$ cat src/rtl/pipe_pkg.sv
// Shared types and defaults for the addpipe skid output stage.
package pipe_pkg;

  localparam int PIPE_DATA_W = 64;
  localparam int PIPE_CNT_W  = 16;

  // Buffer occupancy, encoded as {skid_valid, main_valid}; 2'b10 cannot occur.
  typedef enum logic [1:0] {
    EMPTY = 2'b00,
    ONE   = 2'b01,
    FULL  = 2'b11
  } state_e;

endpackage

$ cat src/rtl/skid_slot.sv
// One buffer entry: data flop plus valid flop. Clear drops valid but keeps
// the data, load captures d_i and sets valid. Clear wins over load.
import pipe_pkg::*;

module skid_slot #(
  parameter int WIDTH = PIPE_DATA_W
) (
  input  logic             clk,
  input  logic             clr_n,
  input  logic             clr_i,
  input  logic             ld_i,
  input  logic [WIDTH-1:0] d_i,
  output logic [WIDTH-1:0] q_o,
  output logic             vld_o
);

  logic [WIDTH-1:0] data_q;
  logic             vld_q;

  // Data only moves on a load, so an idle bus never reaches the register.
  always_ff @(posedge clk or negedge clr_n) begin
    if (!clr_n) begin
      data_q <= '0;
      vld_q  <= 1'b0;
    end else if (clr_i) begin
      vld_q  <= 1'b0;
    end else if (ld_i) begin
      data_q <= d_i;
      vld_q  <= 1'b1;
    end
  end

  assign q_o   = data_q;
  assign vld_o = vld_q;

endmodule

$ cat src/rtl/pipe_skid_reg.sv
// Two-entry skid buffer on a valid/ready stream. in_ready comes straight
// from a flop, so out_ready has no combinational path to in_ready.
// Optional feature macro STALL_CNT_EN adds a saturating downstream-stall
// counter (parameter CNT_W and port stall_cnt exist only with it).
import pipe_pkg::*;

module pipe_skid_reg #(
  parameter int WIDTH = PIPE_DATA_W
`ifdef STALL_CNT_EN
  , parameter int CNT_W = PIPE_CNT_W
`endif
) (
  input  logic             clk,
  input  logic             clr_n,
  input  logic             flush,
  input  logic [WIDTH-1:0] in_data,
  input  logic             in_valid,
  output logic             in_ready,
  output logic [WIDTH-1:0] out_data,
  output logic             out_valid,
  input  logic             out_ready
`ifdef STALL_CNT_EN
  , output logic [CNT_W-1:0] stall_cnt
`endif
);

  logic [WIDTH-1:0] main_data, skid_data, main_din;
  logic             main_v, skid_v;
  logic             main_ld, main_clr, skid_ld, skid_clr;
  logic             in_xfer, out_xfer, skid_nxt;
  logic             in_ready_q, in_ready_d;

  assign in_xfer  = in_valid && in_ready_q;
  assign out_xfer = main_v && out_ready;

  // Slot control: main holds the head word, skid catches the one word that
  // arrives while the head is stalled. flush overrides every transfer.
  always_comb begin
    main_ld  = 1'b0;
    main_clr = 1'b0;
    skid_ld  = 1'b0;
    skid_clr = 1'b0;
    main_din = skid_v ? skid_data : in_data;
    if (flush) begin
      main_clr = 1'b1;
      skid_clr = 1'b1;
    end else if (!main_v) begin
      main_ld  = in_xfer;
    end else if (out_xfer) begin
      // Head leaves: refill from skid first, else from the input, else empty.
      main_ld  = skid_v || in_xfer;
      main_clr = !skid_v && !in_xfer;
      skid_clr = skid_v;
    end else begin
      skid_ld  = in_xfer && !skid_v;
    end
    skid_nxt   = skid_clr ? 1'b0 : (skid_ld ? 1'b1 : skid_v);
    in_ready_d = !skid_nxt;
  end

  skid_slot #(.WIDTH(WIDTH)) u_main (
    .clk   (clk),
    .clr_n (clr_n),
    .clr_i (main_clr),
    .ld_i  (main_ld),
    .d_i   (main_din),
    .q_o   (main_data),
    .vld_o (main_v)
  );

  skid_slot #(.WIDTH(WIDTH)) u_skid (
    .clk   (clk),
    .clr_n (clr_n),
    .clr_i (skid_clr),
    .ld_i  (skid_ld),
    .d_i   (in_data),
    .q_o   (skid_data),
    .vld_o (skid_v)
  );

  // Registered ready: mirrors the next-cycle emptiness of the skid slot.
  always_ff @(posedge clk or negedge clr_n) begin
    if (!clr_n) in_ready_q <= 1'b1;
    else        in_ready_q <= in_ready_d;
  end

  assign in_ready  = in_ready_q;
  assign out_data  = main_data;
  assign out_valid = main_v;

`ifdef STALL_CNT_EN
  logic [CNT_W-1:0] stall_q, stall_d;

  // Count cycles the head is presented but refused; saturate at all-ones.
  always_comb begin
    stall_d = stall_q;
    if (flush)
      stall_d = '0;
    else if (main_v && !out_ready && stall_q != {CNT_W{1'b1}})
      stall_d = stall_q + CNT_W'(1);
  end

  // Stall counter register.
  always_ff @(posedge clk or negedge clr_n) begin
    if (!clr_n) stall_q <= '0;
    else        stall_q <= stall_d;
  end

  assign stall_cnt = stall_q;
`endif

`ifndef SYNTHESIS
  state_e state_dbg;
  assign state_dbg = state_e'({skid_v, main_v});

  // Skid must never hold a word while main is empty.
  always_ff @(posedge clk) begin
    if (clr_n) assert (state_dbg inside {EMPTY, ONE, FULL});
  end
`endif

endmodule
$ cat config.mk
export PLATFORM = ihp-sg13g2
export DESIGN_NAME = pipe_skid_reg
export DESIGN_NICKNAME = d
export VERILOG_FILES = /design/src/rtl/pipe_pkg.sv /design/src/rtl/skid_slot.sv /design/src/rtl/pipe_skid_reg.sv
export SDC_FILE = /design/constraint.sdc
export NUM_CORES = 1
export LEC_CHECK = 0
export BUFFER_PORTS_ARGS = -buffer_cell sg13g2_buf_2
export CAP_MARGIN = 15
export CORE_AREA = 22 22 214 217
export CTS_CLUSTER_SIZE = 7
export DETAILED_ROUTE_END_ITERATION = 12
export DIE_AREA = 0 0 236 239
export PLACE_DENSITY = 0.45
export RECOVER_POWER = 50
export SYNTH_ARGS = -nofsm -noshare
export SYNTH_HDL_FRONTEND = slang
export SYNTH_SLANG_ARGS = --single-unit
export TNS_END_PERCENT = 5
$ cat constraint.sdc
create_clock -name clk -period 1.6 [get_ports clk]
set_clock_uncertainty 0.2 [all_clocks]
set_input_delay 0.08 -clock clk [delete_from_list [all_inputs] [get_ports clk]]
set_output_delay 0.08 -clock clk [all_outputs]
set_load 0.02 [all_outputs]
# == Word level (Yosys, flattened, before mapping) ==
# Cells that the tools add are included.
# word_totals
word_cells,35
reg_bits,131
# op_classes
reduce_logical,11
bitwise_logic,2
n_mux,17
# op_table
cell,count
$mux W64,1
$mux W1,16
$logic_and A1 B1 Y1,4
$reduce_and A2 Y1,2
$logic_not A1 Y1,3
$not A1 Y1,2
$reduce_bool A2 Y1,1
$logic_or A1 B1 Y1,1

# == Depth between registers and ports, before layout ==
# Gate-level depths: netlist of the first run.
# depth
depth_word,8
depth_mapped,6

# == Cells and area by module ==
# A second synthesis of the first run with hierarchy kept.
# hier_totals
hier_cells,367
area_unflattened_um2,10969.9
# by_module_without_submodules
module,area_per_inst_um2,n_inst,seq_area_each_um2,cells_each
skid_slot,4668.5,2,3184.3,139
pipe_skid_reg,1633.0,1,49.0,89

# == Worst setup path before layout of the first run ==
# OpenSTA, ideal clock, no wires.
# synth_timing
kind,reg-to-reg
startpoint,"register u_main.vld_q, in the netlist u_main.vld_o"
endpoint,"register u_skid.data_q[10], in the netlist u_skid.q_o[10]"
path_stages_with_launch,6
setup_slack_ps,316
setup_time_ps,118
arrival_time_ps,966
required_time_ps,1282
cell_sequence,dfrbpq_1 nand3b_1 or4_2 buf_16 buf_16 mux2_1
# synth_between
elab_chain_cells,6
# synth_rtl
element,line_no,text
"start, declared",skid_slot.sv:18,logic vld_q;
"start signal, assigned",skid_slot.sv:24,vld_q <= 1'b0;
"start signal, assigned",skid_slot.sv:26,vld_q <= 1'b0;
"start signal, assigned",skid_slot.sv:29,vld_q <= 1'b1;
$logic_and A1 B1 Y1,pipe_skid_reg.sv:34,assign out_xfer = main_v && out_ready;
$mux W1,pipe_skid_reg.sv:49,end else if (out_xfer) begin
$mux W1,pipe_skid_reg.sv:47,end else if (!main_v) begin
$mux W1,pipe_skid_reg.sv:44,if (flush) begin
$not A1 Y1 (no source line),-,
$reduce_and A2 Y1 (no source line) (*),-,
"end signal, assigned",skid_slot.sv:28,data_q <= d_i;
"end, declared",skid_slot.sv:17,logic [WIDTH-1:0] data_q;
# Every way passes the cells marked *; elsewhere a longest branch is shown, timed or not.
# A chain may end at the register's enable or synchronous reset.

# == Worst setup path after layout of the first run ==
# layout_timing
startpoint,"register u_main.vld_q, in the netlist u_main.vld_o"
endpoint,"register u_main.data_q[61], in the netlist u_main.q_o[61]"
# layout_between
elab_chain_cells,6
# layout_rtl
element,line_no
$logic_and A1 B1 Y1,pipe_skid_reg.sv:34
$mux W1,pipe_skid_reg.sv:49
$mux W1,pipe_skid_reg.sv:47
$mux W1,pipe_skid_reg.sv:44
$not A1 Y1 (no source line),-
$reduce_and A2 Y1 (no source line) (*),-
"end signal, assigned",skid_slot.sv:28
"end, declared",skid_slot.sv:17
# Marks and branches as above.

==> impl_metrics.json, run 1 <==
{
  "fanout_violations": 1,
  "layout_setup_ws_ps": 118.3,
  "max_slew_margin_pct": 88.06,
  "yosys.area.top_type_share_pct": 60.69,
  "dp.cells": 521,
  "final_cell_area_sq_mm": 0.01423,
  "netlist_top_cells_area": "dfrbpq_1, mux2_1, buf_16",
  "vias": 3658,
  "coreArea_sq_mm": 0.03692,
  "top_usage_layer": "Metal2",
  "synth.most_common_cell": "mux2_1",
  "ir_worst_vdd_v": 0.007140,
  "drive_gt1_share_pct": 21.15,
  "post-cts-setup-buffers": 0,
  "syn_area_sq_mm": 0.01057,
  "slew_viol_final": 0,
  "fill_cells": 2213,
  "htreeDepth": 5,
  "insertion_delay_ps": 370,
  "switchingPower_mw": 2.069,
  "drc_errors": 0,
  "hp-class": "in2reg",
  "yosysTopAreaCell": "dfrbpq_1",
  "critPathSlowestCell": "a221oi_1",
  "end_kind": "flip-flop",
  "status": "finished with violations",
  "track_usage_pct": 5.048,
  "rr_worst_depth": 5,
  "yosys_warnings": 1,
  "hold_buffers": 70,
  "final_nets": 711,
  "cp.arrival_ps": 1530,
  "row_count": 51,
  "multi_input_area_sq_mm": 0.003598,
  "tns_ps": 0,
  "die_width_microns": 236,
  "worst-path-max-fanout": 7,
  "crit_chain": "nand2_1, a221oi_1, buf_4, buf_2, mux2_1",
  "worst-path-buf-inv": 2,
  "diodes": 0,
  "cts_root_buffer": "buf_8",
  "syn_nets": 426,
  "yosysSeqAreaShare_pct": 60.69,
  "p_leak_nw": 1544,
  "synthDistinctLibCells": 16,
  "p_int_mw": 9.284,
  "whs_ps": 57.63,
  "violations": "max-fanout violations",
  "antenna_found_initial": 0,
  "dr.pass1.iters": 4,
  "cts_buffers": 49,
  "wl_per_cell_microns": 32.83,
  "fmax_ghz": 0.6749,
  "grt_pass1_wl_microns": 31690,
  "start_util_pct": 28.64,
  "rsz0062_at_grt": "false",
  "dr.first_iter.drc_count": 121,
  "period_minus_slack_ps": 1482,
  "overflow": 0,
  "cts_tree": "done",
  "io_buffer_count": 134,
  "tightest_slew_ps": 299.3,
  "grt_use_metal4_pct": 0,
  "grt_util_metal3_pct": 9.425,
  "ios": 135,
  "setup_viol": 0,
  "crit_type": "reg2reg",
  "maxCapViolations": 0,
  "use_metal2_pct": 10.86,
  "clkTransAtPathRegs_ps": 30,
  "required_ps": 1650,
  "clock_path_buffers": 3,
  "n_tap_cell": 0,
  "avgSynthCellArea_sq_um": 29.62,
  "syn_to_final_growth_pct": 34.54,
  "critPathTopFamily": "buffers and inverters",
  "hpwl_microns": 15640,
  "synth_flop_cell": "dfrbpq_1",
  "synth_cells": 357,
  "final.period_utilization_pct": 92.61,
  "grt_max_degree": 17,
  "stdcell_count": 643,
  "synth-seq-cells": 131,
  "hold_viol_final": 0,
  "placed_cell_area_sq_mm": 0.01171,
  "cp-start-kind": "flip-flop",
  "switching_share_pct": 18.22,
  "p_seq_share_pct": 51.1,
  "cts_resized": 0,
  "grt_pass1_vias": 4359,
  "dp_slack_ps": 59.75,
  "routabilityCongestion": 0.5301,
  "die_h_microns": 239,
  "dieArea_sq_mm": 0.05640,
  "drt_wl_total_microns": 21110,
  "postRouteAntennaNets": 0,
  "regArea_sq_mm": 0.006418,
  "power_density_mw_per_mm2": 798.1,
  "comb_power_share_pct": 12.3,
  "clockPowerShare_pct": 36.6,
  "max_stage_delay_ps": 260,
  "routed_via_density": 5.689,
  "clock-sinks": 131,
  "synth_top_cells_by_count": "mux2_1, dfrbpq_1, buf_16",
  "min_path_cells": 3,
  "cp.depth": 5
}
-- sequential cells by signal, indices dropped and copies added, names as in the netlist --
signal        count
in_ready          1
u_main.q_o       64
u_main.vld_o      1
u_skid.q_o       64
u_skid.vld_o      1
-- power groups by stage --
stage,clock [mW],sequential [mW],combinational (mW)
2_1_floorplan,0,5.98,0.667
3_3_place_gp,0,5.84,1.38
3_5_place_dp,0,5.84,1.40
4_1_cts,4.23,5.82,1.51
5_1_grt,4.40,5.88,1.52
6_report,4.16,5.80,1.40
-- cells by family (layout without fill, tap and decap cells) --
kind of cell / after synthesis / in the layout / synth area share [%]
buffers and inverters: 25 / 311 / 5.285
AOI/OAI and AO/OA: 5 / 5 / 0.5834
DFF: 131 / 131 / 60.69
muxes: 192 / 192 / 33.01
and+or+nand+nor: 4 / 4 / 0.4290
-- metal layers --
layer / wire length, microns / share of wire, %
Metal5: 0 / 0
Metal2: 10270 / 49
Metal3: 10840 / 51
Metal4: 1 / 0.0047
-- per-stage QoR --
stage                     total power, mW  util (%)
after detailed placement            7.240     31.73
after CTS                           11.56     38.94
after global routing                11.81     38.53
after floorplan                     6.645         -
after global placement              7.221     31.73
final                               11.35     38.53
-- path summary, 6_finish.rpt --
| kind | start | endpoint | slack, ps |
|---|---|---|---|
| worst max-delay path | u_main.vld_o$_DFFE_PN0P_ | u_main.q_o[61]$_DFFE_PN0P_ | 120 |
| worst min-delay path | flush | in_ready$_DFF_PN1_ | 60 |
| worst max register to register | u_main.vld_o$_DFFE_PN0P_ | u_main.q_o[61]$_DFFE_PN0P_ | 120 |
| worst min register to register | u_main.q_o[36]$_DFFE_PN0P_ | u_main.q_o[36]$_DFFE_PN0P_ | 110 |
| max in group asynchronous | clr_n | u_skid.q_o[38]$_DFFE_PN0P_ | 230 |
| min in group asynchronous | clr_n | u_skid.q_o[49]$_DFFE_PN0P_ | 250 |
-- worst min-delay path, delay by kind of cell --
family                 cells  cell delay [ps]
AO/OA/AOI/OAI              1               40
buffers and inverters      2              460
-- layout by cell type (no fill, tap or decap) --
cell / n
mux2_1: 188
dfrbpq_1: 131
buf_1: 104
buf_2: 76
dlygate4sd3_1: 70
buf_8: 33
buf_16: 16
inv_1: 6
buf_4: 6
mux2_2: 4
a221oi_1: 3
nand3b_1: 1
nand2b_1: 1
nand2_1: 1
or4_2: 1
o21ai_1: 1
a21oi_1: 1
-- cell type report --
type | count | area share (%)
sequential | 131 | 45.11
multi-input combinational | 201 | 25.29
timing repair buffer | 256 | 18.80
clock buffer | 49 | 10.57
clock inverter | 3 | 0.1148
inverter | 3 | 0.1148
(Power assumes the default switching activity.)
==> inputs of run 2 (changes only) <==
Settings changed: CORE_AREA 22 22 214 217 to 18 18 210 213, DIE_AREA 0 0 236 239 to 0 0 228 231.
Clock period 1.6 ns to 1.65 ns, I/O delays scaled along.
==> run 2 against run 1 <==
Net effect:
- count of clock-buffer cells in the layout stayed put
- the flow still finishes with violations (max-fanout violations)
- sequential cell count unchanged
- power is 2.9% lower
- combinational power decreased by 4%
- final cell count grew 2.0%
- clock power shrank 3%
- first-iteration DRC count is 38% lower
- critical path type unchanged
- sequential share of layout area shrank 0.36 points
==> impl_metrics.json, run 2 (same netlist as run 1, synthesis figures left out) <==
{
  "period_minus_slack_ps": 1480,
  "status": "finished with violations",
  "max_stage_delay_ps": 270,
  "violations": "max-fanout violations",
  "switching_share_pct": 18.25,
  "layout_setup_ws_ps": 170.2,
  "antenna_found_initial": 0,
  "final_cell_area_sq_mm": 0.01434,
  "row_count": 51,
  "startpoint": "u_main.vld_o$_DFFE_PN0P_",
  "wl_per_cell_microns": 31.14,
  "slew_viol_final": 0,
  "overflow": 0,
  "dr.pass1.iters": 4,
  "placed_cell_area_sq_mm": 0.01183,
  "cts_tree": "done",
  "cts_root_buffer": "buf_8",
  "dieArea_sq_mm": 0.05267,
  "cp-start-kind": "flip-flop",
  "ios": 135,
  "final_common_cell": "mux2_1",
  "tns_ps": 0,
  "p_seq_share_pct": 51.1,
  "track_usage_pct": 5.281,
  "clockPowerShare_pct": 36.7,
  "cp.arrival_ps": 1520,
  "dp_slack_ps": 190.7,
  "crit_chain": "nand3b_1, or4_2, buf_4, buf_1, mux2_1",
  "postRouteAntennaNets": 0,
  "cts_buffers": 49,
  "hp-class": "in2reg",
  "end_kind": "flip-flop",
  "start_util_pct": 28.64,
  "drc_errors": 0,
  "routabilityCongestion": 0.5169,
  "ir_worst_vdd_v": 0.007517,
  "grt_pass1_wl_microns": 31420,
  "htreeDepth": 5,
  "vias": 3744,
  "r2r_slack_ps": 170,
  "clock_path_buffers": 3,
  "hold_viol_final": 0,
  "setup_viol": 0,
  "drt_wl_total_microns": 20430,
  "cts_resized": 0,
  "n_tap_cell": 0,
  "switchingPower_mw": 2.011,
  "power_density_mw_per_mm2": 768.7,
  "clkTransAtPathRegs_ps": 30,
  "p_int_mw": 9.011,
  "worst-path-max-fanout": 8,
  "syn_to_final_growth_pct": 35.62,
  "comb_power_share_pct": 12.3,
  "grt_pass1_vias": 4474,
  "tightest_slew_ps": 261.2,
  "fmax_ghz": 0.6758,
  "final.period_utilization_pct": 89.68,
  "max_slew_margin_pct": 89.58,
  "fanout_violations": 1,
  "crit_type": "reg2reg",
  "die_width_microns": 228,
  "insertion_delay_ps": 360,
  "diodes": 0,
  "clock-sinks": 131,
  "p_leak_nw": 1538,
  "routed_via_density": 5.707,
  "dr.first_iter.drc_count": 75,
  "drive_gt1_share_pct": 20.88,
  "rsz0062_at_grt": "false",
  "grt_max_degree": 17,
  "critPathSlowestCell": "or4_2",
  "final_nets": 724,
  "io_buffer_count": 134,
  "maxCapViolations": 0,
  "required_ps": 1690,
  "mostFrequentLayoutCells": "mux2_1, dfrbpq_1, buf_1",
  "hpwl_microns": 15160,
  "hold_buffers": 70,
  "r2r-start": "u_main.vld_o$_DFFE_PN0P_",
  "coreArea_sq_mm": 0.03692,
  "whs_ps": 53.45,
  "r2r-end": "u_skid.q_o[49]$_DFFE_PN0P_",
  "die_h_microns": 231,
  "post-cts-setup-buffers": 0,
  "cp-endpoint": "u_skid.q_o[49]$_DFFE_PN0P_",
  "rr_worst_depth": 5
}
[run 2: critical path, delay by kind of cell, from the launching register on]
family / cells / cell delay [ps]
DFF: 1 / 240
and+or+nand+nor: 2 / 430
muxes: 1 / 180
buffers and inverters: 2 / 300
[run 2: worst min-delay path by stage]
stage,startpoint,end,cells past startpoint
floorplan,flush,u_main.vld_o$_DFFE_PN0P_,1
global placement,flush,u_main.vld_o$_DFFE_PN0P_,2
detailed placement,flush,u_main.vld_o$_DFFE_PN0P_,2
CTS,flush,u_skid.vld_o$_DFF_PN0_,3
global route,flush,u_skid.vld_o$_DFF_PN0_,3
finish,flush,u_skid.vld_o$_DFF_PN0_,3
[run 2: per-stage QoR]
step / instances / util, % / power [mW]
final: 656 / 38.84 / 11.02
after global routing: 656 / 38.84 / 11.44
after CTS: 656 / 39.26 / 11.22
after detailed placement: 534 / 32.05 / 7.020
after global placement: 534 / 32.05 / 7.008
after floorplan: 357 / - / 6.444
[run 2: power groups by stage]
stage          clock (mW)  sequential, mW  combinational [mW]
2_1_floorplan           0            5.80               0.647
3_3_place_gp            0            5.66                1.34
3_5_place_dp            0            5.67                1.35
4_1_cts              4.11            5.65                1.46
5_1_grt              4.26            5.70                1.48
6_report             4.05            5.63                1.35
[run 2: cell type report]
class,count,area [sq um]
multi-input cells,201,3598
clock inverters,3,16.33
fillers,2215,22580
repair buffers,269,2789
inverters,3,16.33
clock buffers,49,1504
flip-flops and latches,131,6418
[run 2: per-layer routing]
layer   track usage [%]  up-vias  routed length (microns)
Metal5                0        -                        0
Metal4                0        0                       61
Metal3            9.844       17                    10510
Metal2            11.37     1725                     9857
Metal1                -     2002                        -
==> inputs of run 3 (changes only) <==
--- a/constraint.sdc
+++ b/constraint.sdc
@@ -4,2 +4,2 @@
 set_output_delay 0.0825 -clock clk [all_outputs]
-set_load 0.02 [all_outputs]
+set_load 0.1 [all_outputs]
==> run 3 against run 2 <==
Net effect:
- the run still ends with max-fanout violations unresolved
- non-clock buffer count did not move
- sequential share of layout area fell by 0.096 points
- critical endpoint unchanged
- sequential cell count did not move
- maximum frequency fell by 0.27%
- largest cell class unchanged
- critical path type unchanged
==> impl_metrics.json, run 3 (same netlist as run 1, synthesis figures left out) <==
{
  "track_usage_pct": 5.281,
  "fmax_ghz": 0.6739,
  "die_width_microns": 228,
  "tns_ps": 0,
  "dieArea_sq_mm": 0.05267,
  "comb_power_share_pct": 20.0,
  "final_nets": 724,
  "hold_viol_final": 0,
  "ios": 135,
  "fill_cells": 2213,
  "slew_viol_final": 0,
  "overflow": 0,
  "tightest_slew_ps": 433.3,
  "cts_tree": "done",
  "required_ps": 1690,
  "cp.arrival_ps": 1530,
  "htreeDepth": 5,
  "routed_via_density": 5.712,
  "worst-path-max-fanout": 8,
  "drt_wl_total_microns": 20450,
  "hpwl_microns": 15160,
  "hold_buffers": 70,
  "row_count": 51,
  "regArea_sq_mm": 0.006418,
  "drive_gt1_share_pct": 23.48,
  "switching_share_pct": 25.35,
  "period_minus_slack_ps": 1484,
  "ir_worst_vdd_v": 0.008068,
  "vias": 3747,
  "setup_viol": 0,
  "rsz0062_at_grt": "false",
  "die_h_microns": 231,
  "dr.first_iter.drc_count": 70,
  "violations": "max-fanout violations",
  "final.period_utilization_pct": 89.93,
  "coreArea_sq_mm": 0.03692,
  "final_common_cell": "mux2_1",
  "routabilityCongestion": 0.5169,
  "clock-sinks": 131,
  "n_tap_cell": 0,
  "cts_resized": 0,
  "grt_pass1_vias": 4474,
  "clkTransAtPathRegs_ps": 30,
  "mostFrequentLayoutCells": "mux2_1, dfrbpq_1, buf_1",
  "multi_input_area_sq_mm": 0.003598,
  "grt_pass1_wl_microns": 31420,
  "status": "finished with violations",
  "crit_type": "reg2reg",
  "insertion_delay_ps": 360,
  "hp-class": "in2reg",
  "p_seq_share_pct": 46.5,
  "end_kind": "flip-flop",
  "drc_errors": 0,
  "diodes": 0,
  "io_buffer_count": 134,
  "antenna_found_initial": 0,
  "wl_per_cell_microns": 31.17,
  "syn_to_final_growth_pct": 35.91,
  "utilization_pct": 38.93,
  "postRouteAntennaNets": 0,
  "critPathSlowestCell": "or4_2",
  "p_int_mw": 9.030,
  "clock_path_buffers": 3,
  "crit_chain": "nand3b_1, or4_2, buf_4, buf_1, mux2_1",
  "switchingPower_mw": 3.066,
  "fanout_violations": 1,
  "maxCapViolations": 0,
  "clockPowerShare_pct": 33.4,
  "max_slew_margin_pct": 82.72,
  "cts_buffers": 49,
  "grt_max_degree": 17,
  "cts_root_buffer": "buf_8",
  "post-cts-setup-buffers": 0,
  "dr.pass1.iters": 4,
  "cp-start-kind": "flip-flop",
  "start_util_pct": 28.64,
  "power_density_mw_per_mm2": 841.8,
  "max_stage_delay_ps": 270,
  "p_leak_nw": 1537
}
## run 3: changes by cell type in the layout (fill, tap and decap cells not counted)
cell,previous run,this run
buf_2,77,94
buf_1,116,99
## run 3: area by class of cell
class | instances | share of cell area [%]
Clock buffer | 49 | 10.47
Clock inverter | 3 | 0.1136
Inverter | 3 | 0.1136
Multi-Input combinational cell | 201 | 25.03
Sequential cell | 131 | 44.65
Timing Repair Buffer | 269 | 19.62
## run 3: final timing paths
kind | slack [ps] | cells after the start | to | startpoint
min in group asynchronous | 260 | 2 | u_main.q_o[7]$_DFFE_PN0P_ | clr_n
worst max register to register | 170 | 5 | u_skid.q_o[49]$_DFFE_PN0P_ | u_main.vld_o$_DFFE_PN0P_
worst min-delay path | 60 | 3 | u_skid.vld_o$_DFF_PN0_ | flush
worst max-delay path | 170 | 5 | u_skid.q_o[49]$_DFFE_PN0P_ | u_main.vld_o$_DFFE_PN0P_
max in group asynchronous | 200 | 5 | u_main.q_o[54]$_DFFE_PN0P_ | clr_n
worst min register to register | 110 | 1 | u_main.q_o[51]$_DFFE_PN0P_ | u_main.q_o[51]$_DFFE_PN0P_
## run 3: metrics by stage
| stage | total power [mW] | setup WS (ps) | hold slack (ps) | std cells | cell area, sq um |
|---|---|---|---|---|---|
| after floorplan | 7.498 | 77.36 | -64.78 | 357 | 10570 |
| after global placement | 8.067 | 226.1 | 33.88 | 534 | 11830 |
| after detailed placement | 8.080 | 190.7 | 38.26 | 534 | 11830 |
| after CTS | 12.28 | 167.0 | 32.44 | 656 | 14500 |
| after global routing | 12.52 | 61.11 | 34.82 | 656 | 14370 |
| final | 12.10 | 166.2 | 55.60 | 656 | 14370 |
## run 3: critical path: cells and delay by family (launching register included)
kind / cells / cell delay (ps)
simple gates: 2 / 440
mux: 1 / 180
buf+inv: 2 / 300
flops: 1 / 240
## run 3: layer usage
metal / GRT usage, % / vias to the layer above / routed length (microns)
Metal1: - / 2001 / -
Metal2: 11.37 / 1723 / 9910
Metal3: 9.844 / 23 / 10460
Metal4: 0 / 0 / 73
Metal5: 0 / - / 0
## run 3: power groups by stage
stage               Clock, mW  Sequential [mW]  Combinational (mW)
global placement            0             5.66                2.40
global route             4.26             5.70                2.55
detailed placement          0             5.67                2.41
floorplan                   0             6.84               0.656
finish                   4.05             5.63                2.42
CTS                      4.11             5.65                2.52
